$ cat config.mk
export PLATFORM = asap7
export DESIGN_NAME = adder_scoreboard
export DESIGN_NICKNAME = d
export VERILOG_FILES = /design/src/rtl/cla_pkg.sv /design/src/rtl/sync_fifo.sv /design/src/rtl/adder_scoreboard.sv
export SDC_FILE = /design/constraint.sdc
export NUM_CORES = 2
export LEC_CHECK = 0
export BUFFER_PORTS_ARGS = -buffer_cell BUFx2_ASAP7_75t_R
export CAP_MARGIN = 20
export CELL_PAD_IN_SITES_DETAIL_PLACEMENT = 1
export CELL_PAD_IN_SITES_GLOBAL_PLACEMENT = 1
export CORE_AREA = 1.2 1.2 47.1 47.3
export CORNER = TC
export CTS_CLUSTER_SIZE = 20
export DETAILED_ROUTE_END_ITERATION = 8
export DIE_AREA = 0 0 48.3 48.5
export MAX_ROUTING_LAYER = M5
export PLACE_DENSITY_LB_ADDON = 0.1
export SLEW_MARGIN = 20
export SYNTH_ARGS = -nofsm -noshare
export SYNTH_HDL_FRONTEND = slang
export SYNTH_SLANG_ARGS = --single-unit
$ cat constraint.sdc
# times in ps, capacitances in fF
create_clock -name clk -period 1414 [get_ports clk]
set_clock_uncertainty 5 [all_clocks]
set_input_delay 0 -clock clk [delete_from_list [all_inputs] [get_ports clk]]
set_output_delay 0 -clock clk [all_outputs]
set_load 0.5 [all_outputs]
$ cat src/rtl/cla_pkg.sv
// Shared definitions for the adder checker datapath.
// Latency: n/a (types, constants and a pure function only).
// Backpressure: n/a.
package cla_pkg;

  // Scoreboard state encoding, also driven straight onto the state output.
  typedef enum logic [1:0] {
    ST_IDLE   = 2'd0,
    ST_RUN    = 2'd1,
    ST_FAILED = 2'd2
  } state_t;

  // Increment that sticks at max; callers cast to their counter width.
  function automatic logic [63:0] sat_inc(input logic [63:0] v, input logic [63:0] max);
    return (v >= max) ? v : v + 64'd1;
  endfunction

endpackage

$ cat src/rtl/sync_fifo.sv
// In-order FIFO with show-ahead read data (dout is always the head entry).
// Latency: a pushed entry is visible on dout the cycle after the push edge when empty.
// Backpressure: none internally; the caller only asserts push/pop when legal.
module sync_fifo #(
  parameter int w     = 8,
  parameter int depth = 8
) (
  input  logic                   clk,
  input  logic                   rst,
  input  logic                   push,
  input  logic                   pop,
  input  logic [w-1:0]           din,
  output logic [w-1:0]           dout,
  output logic [$clog2(depth):0] level
);

  localparam int aw    = $clog2(depth);
  localparam int lvl_w = aw + 1;

  logic [w-1:0]  mem [depth];
  logic [aw-1:0] wr_ptr;
  logic [aw-1:0] rd_ptr;

  // Storage has no reset; validity is tracked by level alone.
  always_ff @(posedge clk) begin
    if (push) mem[wr_ptr] <= din;
  end

  // Pointers wrap naturally because depth is a power of two; level tells full from empty.
  always_ff @(posedge clk) begin
    if (rst) begin
      wr_ptr <= '0;
      rd_ptr <= '0;
      level  <= '0;
    end else begin
      if (push) wr_ptr <= wr_ptr + aw'(1);
      if (pop)  rd_ptr <= rd_ptr + aw'(1);
      if (push && !pop)      level <= level + lvl_w'(1);
      else if (pop && !push) level <= level - lvl_w'(1);
    end
  end

  assign dout = mem[rd_ptr];

endmodule

$ cat src/rtl/adder_scoreboard.sv
// Checks adder results against a locally computed reference sum queued in order.
// Latency: all outputs registered, updating at the edge that samples the cause.
// Backpressure: none; pushes into a full FIFO without a pop are dropped and flagged.
module adder_scoreboard
  import cla_pkg::*;
#(
  parameter int w     = 128,
  parameter int depth = 8,
  parameter int cnt_w = 16
) (
  input  logic                   clk,
  input  logic                   rst,
  input  logic                   in_valid,
  input  logic [w-1:0]           in_op1,
  input  logic [w-1:0]           in_op2,
  input  logic                   in_cin,
  input  logic                   res_valid,
  input  logic [w-1:0]           res,
  output logic                   error,
  output logic                   overflow,
  output logic                   underflow,
  output logic [1:0]             state,
  output logic [cnt_w-1:0]       check_cnt,
  output logic [cnt_w-1:0]       mismatch_cnt,
  output logic [cnt_w-1:0]       fail_idx,
  output logic [w-1:0]           fail_exp,
  output logic [w-1:0]           fail_got,
  output logic [$clog2(depth):0] level
);

  localparam int               lvl_w   = $clog2(depth) + 1;
  localparam logic [cnt_w-1:0] cnt_max = '1;

  logic [w-1:0]     exp_sum;
  logic [w-1:0]     head;
  logic [lvl_w-1:0] fifo_level;
  logic             fifo_empty;
  logic             fifo_full;
  logic             do_pop;
  logic             do_push;
  logic             mismatch;
  state_t           state_q;
  state_t           state_d;

  // Reference sum; carry-out is intentionally dropped by the w-bit result.
  assign exp_sum    = in_op1 + in_op2 + w'(in_cin);
  assign fifo_empty = (fifo_level == '0);
  assign fifo_full  = (fifo_level == lvl_w'(depth));
  assign do_pop     = res_valid && !fifo_empty;
  // A pop in the same cycle frees the slot, so push+pop at full is accepted.
  assign do_push    = in_valid && (!fifo_full || do_pop);
  assign mismatch   = do_pop && (head != res);

  sync_fifo #(
    .w     (w),
    .depth (depth)
  ) u_fifo (
    .clk   (clk),
    .rst   (rst),
    .push  (do_push),
    .pop   (do_pop),
    .din   (exp_sum),
    .dout  (head),
    .level (fifo_level)
  );

  // State register.
  always_ff @(posedge clk) begin
    if (rst) state_q <= ST_IDLE;
    else     state_q <= state_d;
  end

  // Next state: start on first accepted push, latch FAILED on first mismatch.
  always_comb begin
    state_d = state_q;
    case (state_q)
      ST_IDLE:   if (do_push)  state_d = ST_RUN;
      ST_RUN:    if (mismatch) state_d = ST_FAILED;
      ST_FAILED: state_d = ST_FAILED;
      default:   state_d = ST_IDLE;
    endcase
  end

  // Sticky flags, saturating counters and the first-failure capture.
  always_ff @(posedge clk) begin
    if (rst) begin
      error        <= 1'b0;
      overflow     <= 1'b0;
      underflow    <= 1'b0;
      check_cnt    <= '0;
      mismatch_cnt <= '0;
      fail_idx     <= '0;
      fail_exp     <= '0;
      fail_got     <= '0;
    end else begin
      if (in_valid && !do_push)      overflow  <= 1'b1;
      if (res_valid && fifo_empty)   underflow <= 1'b1;
      if (do_pop) check_cnt <= cnt_w'(sat_inc(64'(check_cnt), 64'(cnt_max)));
      if (mismatch) begin
        error        <= 1'b1;
        mismatch_cnt <= cnt_w'(sat_inc(64'(mismatch_cnt), 64'(cnt_max)));
      end
      // fail_idx takes the pre-increment count, i.e. the 0-based compare index.
      if (mismatch && state_q == ST_RUN) begin
        fail_idx <= check_cnt;
        fail_exp <= head;
        fail_got <= res;
      end
    end
  end

  assign state = state_q;
  assign level = fifo_level;

endmodule

After elaboration in Yosys (flattened, before gate mapping):

Memory sizes are Yosys's and may differ from the RTL's. A register that Yosys moved wholly into a read port is not among the register bits.
Index checks and enable logic that the tools add are counted.
W data, S select, Z words.

* bits in writable memories: 1024
* latch bits: 0
* memories kept: 1
* register bits after elaboration: 319
* input bits: 389
* bits in read-only memories: 0
* output and inout port bits: 313
* word-level logic and storage cells: 59

Memory list
* u_fifo.mem: words 8, width 128, read ports 1, clocked after Yosys merged registers in 1, write ports 1, line sync_fifo.sv:20 `logic [w-1:0] mem [depth];`

* equal/unequal tests: 6
* bitwise operators: 2
* multipliers: 0
* shifts and indexed selects: 0
* $lt $le $gt $ge: 2
* reductions and logical operators: 19
* add/sub/neg operators: 8
* multiplexer cells: 9
* div/mod/pow operators: 0

Operators by type and width (count)
* $add A128 B1 Y128: 1
* $add A128 B128 Y128: 1
* $ne A128 B128 Y1: 1
* $add A16 B1 Y16 const B: 2
* $ge A16 B16 Y1 const B: 2
* $logic_and A1 B1 Y1: 8
* $mux W4: 2
* $add A3 B1 Y3 const B: 2
* $mux W3: 2
* $pmux W2 S3: 1
* $reduce_and A2 Y1: 3
* $add A4 B1 Y4 const B: 1
* $eq A4 B4 Y1 const B: 1
* $logic_not A1 Y1: 4
* $logic_not A4 Y1: 1
* $mux W2: 2
* $sub A4 B1 Y4 const B: 1
* $eq A2 B1 Y1 const B: 1
* $eq A2 B2 Y1 const B: 1
* $logic_not A2 Y1: 1
* $mux W1: 2
* $ne A2 B1 Y1 const B: 1
* $ne A2 B2 Y1 const B: 1
* $not A1 Y1: 2
* other kinds (2): 2

Longest topological paths before layout:

* depth after elaboration: 9
* gate-level depth with buffers: 17
* depth with buffers taken out: 14

By module:

Synthesis repeated with hierarchy kept, for this count alone.

* cells, all modules: 8640
* area, all modules: 1085.102 um^2

Modules (own cells, without submodules)
* sync_fifo: area an instance 700.015 um^2, instances 1, cells an instance 5392, seq. area each 302.389 um^2
* adder_scoreboard: area an instance 385.087 um^2, instances 1, cells an instance 3248, seq. area each 90.104 um^2

Worst setup path before layout:

Ideal clock, no wire load.

* path type: register to register
* start: reg (tool-made name)
* end: reg fail_exp[0]
* period minus slack after synthesis: 522.8 ps
* path buffers: 5
* library setup time: 20.1 ps
* path slack: 891.2 ps
* arrival time: 497.6 ps
* required time: 1388.9 ps
* cell stages (with the launch flop): 17
* cell sequence: DFFHQNx1 -> INVx1 -> BUFx2 -> BUFx2 -> OA211x2 -> OR3x1 -> NAND2x1 -> XOR2x1 -> AND5x1 -> AND4x1 -> AND4x2 -> OR2x2 -> BUFx4f -> BUFx6f -> BUFx6f -> AO21x1 -> OA211x2

RTL lines
* end signal: assignment: line adder_scoreboard.sv:93 `fail_exp <= '0;`
* end signal: assignment: line adder_scoreboard.sv:106 `fail_exp <= head;`
* end: declaration: line adder_scoreboard.sv:26 `output logic [w-1:0] fail_exp,`

==> results.json <==
{
  "synthFlopType": "DFFHQNx1",
  "start_util_pct": 51.7,
  "ant_nets": 0,
  "setup_viol": 0,
  "cts_tree": "built",
  "core.rowCount": 170,
  "root_buffer": "BUFx16f",
  "vias": 91300,
  "place.gp.congestion": 0.710,
  "hold_depth": 4,
  "cp_cell_sequence": "BUFx6f -> BUFx6f -> OA211x2 -> OR3x1 -> AOI21x1 -> OA22x2 -> AND5x1 -> AND4x1 -> AND4x2 -> NOR2x2 -> BUFx6f -> BUFx24 -> OA211x2 -> BUFx2",
  "worst_setup_path_start_kind": "register",
  "ios": 702,
  "cp_max_fo": 108,
  "final_area_um2": 1220,
  "post-cts-setup-buffers": 0,
  "p_int_mw": 3.28,
  "drive_gt1_share_pct": 47.2,
  "syn_avg_cell_area_um2": 0.124,
  "hpwlAfterDp_mm": 25.8,
  "clock.fmax_mhz": 842,
  "async_reset_ff_share_pct": 0,
  "syn_inst": 8761,
  "end_kind": "register",
  "cp.arrival_ps": 1271,
  "worstMarginPinSlew_ps": 395,
  "hold_violations": 0,
  "synth_top_area_cell": "DFFHQNx1",
  "nets": 10300,
  "synth_area_leaders": "DFFHQNx1 36%, NAND2x1 9.6%, OA211x2 8.8%",
  "htreeDepth": 3,
  "diodes": 0,
  "clk_pin_slew_ps": 19,
  "ys_warn_count": 1,
  "maxCapViolCount": 0,
  "clk_latency_ps": 101,
  "critical_path.top_delay_family": "simple AND/OR/NAND/NOR gates",
  "syn2layout_area_growth_pct": 12.5,
  "min_to": "u_fifo.mem[6][81]$_DFFE_PP_",
  "utilization_pct": 58.2,
  "timing.final.crit_period_ps": 1188,
  "slew-limit-headroom_pct": -23.4,
  "port_buffers": 701,
  "placed_area_um2": 1120,
  "cts_buffers": 77,
  "dr.pass1.iters": 5,
  "timing.rr.end": "fail_got[116]$_SDFFE_PP0P_",
  "period_share_pct": 84.0,
  "yosysMostFrequentCell": "DFFHQNx1",
  "p_seq_share_pct": 38.6,
  "p_comb_share_pct": 41.4,
  "die_h_um": 48.5,
  "p_total_mw": 4.89,
  "worst-setup-path-type": "register to register",
  "ys_types": 42,
  "synth_top_cell_area_share_pct": 36.1,
  "grt_max_degree": 160,
  "die-area_um2": 2340,
  "drt_iter0_markers": 2183,
  "slew_violations": 89,
  "vias_per_cell": 8.77,
  "synth_nets": 9154,
  "grt_pass1_vias": 79300,
  "slowest_delay_ps": 141,
  "grtUsageTotal_pct": 24.3,
  "cp_data_required_time_ps": 1497,
  "cts_buffer_depth": 3,
  "layout_setup_ws_ps": 226,
  "grt-ovfl-total": 0,
  "coreArea_um2": 2100,
  "cts_sinks": 1346,
  "synth.ff_latch_count": 1346,
  "cp.buffers_inverters": 5,
  "p_leak_nw": 1150,
  "fin_setup_tns_ps": 0,
  "syn-cell-area_um2": 1090,
  "drc": 0,
  "ff2ff_path_depth": 14,
  "min_path_type": "input port to register",
  "wl_per_cell_um": 3.70,
  "power.density_cell_area_nw_per_um2": 3990,
  "worstHoldStart": "in_op1[81]",
  "grt_pass1_wl_mm": 53.0,
  "ir_worst_vdd_v": 0.00171,
  "synthTopCellsByCount": "1346 x DFFHQNx1, 1192 x NAND2x1, 862 x INVx1",
  "rsz0062_at_grt": "false",
  "slowest_stage": "DFFHQNx3",
  "die_w_um": 48.3,
  "rrSetupSlack_ps": 226,
  "path_common_cell": "BUFx6f",
  "swShare_pct": 32.8,
  "clkPwrFrac_pct": 20.0,
  "ys_seq_area_share_pct": 36.1,
  "violations": "slew limit",
  "wl_mm": 38.6,
  "switchingPower_mw": 1.60,
  "post-place-ws_ps": 434,
  "status": "complete, but fails checks"
}
==> what timing repair did <==
| action | in CTS | in global routing |
|---|---|---|
| hold buffers | 887 | 1 |
| resized for setup | 0 | 0 |
| endpoints found under the setup margin | 0 | 0 |
| hold endpoints to repair | 923 | 6 |
==> worst max-delay path by stage <==
| stage | start | cells past startpoint | end |
|---|---|---|---|
| 3_5_place_dp | register | 13 | fail_exp[118]$_SDFFE_PP0P_ |
| 4_1_cts | register | 13 | fail_got[116]$_SDFFE_PP0P_ |
| 5_1_grt | register | 14 | fail_got[116]$_SDFFE_PP0P_ |
| 3_3_place_gp | register | 13 | fail_exp[108]$_SDFFE_PP0P_ |
| 2_1_floorplan | register | 16 | fail_exp[0]$_SDFFE_PP0P_ |
| 6_report | register | 14 | fail_got[116]$_SDFFE_PP0P_ |
==> cells in the final DEF, fill, tap and decap left out, types with 77 or more instances in the layout <==
master and instances:
BUFx2 1618, DFFHQNx1 1343, NAND2x1 1192, INVx1 859, OA211x2 822, OA21x2 814
AND2x2 599, AO21x1 515, OR3x1 447, AOI21x1 357, AND3x1 271, OR2x2 216
XOR2x2 178, MAJx2 116, BUFx24 80, XNOR2x2 77
==> area by class of cell <==
| class | instances | area, um2 |
|---|---|---|
| Clock inverter | 5 | 0.933 |
| Tap cell | 426 | 12.4 |
| Multi-Input combinational cell | 5987 | 614 |
| Clock buffer | 108 | 36.0 |
| Inverter | 862 | 37.8 |
| Fill cell | 15500 | 881 |
| Sequential cell | 1346 | 393 |
| Timing Repair Buffer | 1675 | 130 |
==> cells by family (layout without fill, tap and decap cells) <==
group	Yosys count	after routing	synth area share [%]
AND/OR/NAND/NOR	2869	2869	23.3
AO/OA/AOI/OAI	2712	2712	27.4
buffers and inverters	1428	2650	7.45
flip-flops	1346	1346	36.1
XOR/XNOR	286	286	4.26
adder cells (fa/ha/maj)	120	120	1.47
==> registers in the layout, summed over array words and instances, names as in the netlist, named ones only <==
| register | cells |
|---|---|
| u_fifo.mem | 1024 |
| fail_exp | 128 |
| fail_got | 128 |
| check_cnt | 16 |
| fail_idx | 16 |
| mismatch_cnt | 16 |
| u_fifo.level | 4 |
| u_fifo.rd_ptr | 3 |
| u_fifo.wr_ptr | 3 |
| state | 2 |
| error | 1 |
| overflow | 1 |
| underflow | 1 |
==> routing by layer <==
| metal | vias to the layer above | routed length [um] | track usage [%] |
|---|---|---|---|
| M5 | 0 | 911 | 2.67 |
| M1 | 32100 | - | - |
| M7 | - | 0 | - |
| M4 | 613 | 5710 | 5.22 |
| M2 | 51300 | 13900 | 45.6 |
| M6 | 0 | 0 | - |
| M3 | 7242 | 18000 | 37.3 |
==> tightest hold or removal path: cells and delay by family <==
family,cells,cell delay [ps]
buffers and inverters,1,18
AO/OA/AOI/OAI,1,20
XOR/XNOR,2,74
==> metrics by stage <==
step,std cells,hold WS (ps)
after detailed placement,9394,40.0
after global placement,9391,38.6
after global routing,10400,7.60
after floorplan,8761,15.9
after CTS,10400,0.0125
final,10400,7.77
==> power by group through the flow <==
| stage | Clock [mW] | Combinational (mW) | Sequential, mW |
|---|---|---|---|
| 2_1_floorplan | 0 | 1.56 | 1.90 |
| 3_3_place_gp | 0 | 1.87 | 1.92 |
| 3_5_place_dp | 0 | 1.89 | 1.92 |
| 4_1_cts | 0.969 | 1.97 | 1.89 |
| 5_1_grt | 1.00 | 2.08 | 1.90 |
| 6_report | 0.977 | 2.02 | 1.89 |
Power figures use the tool's default switching activity.
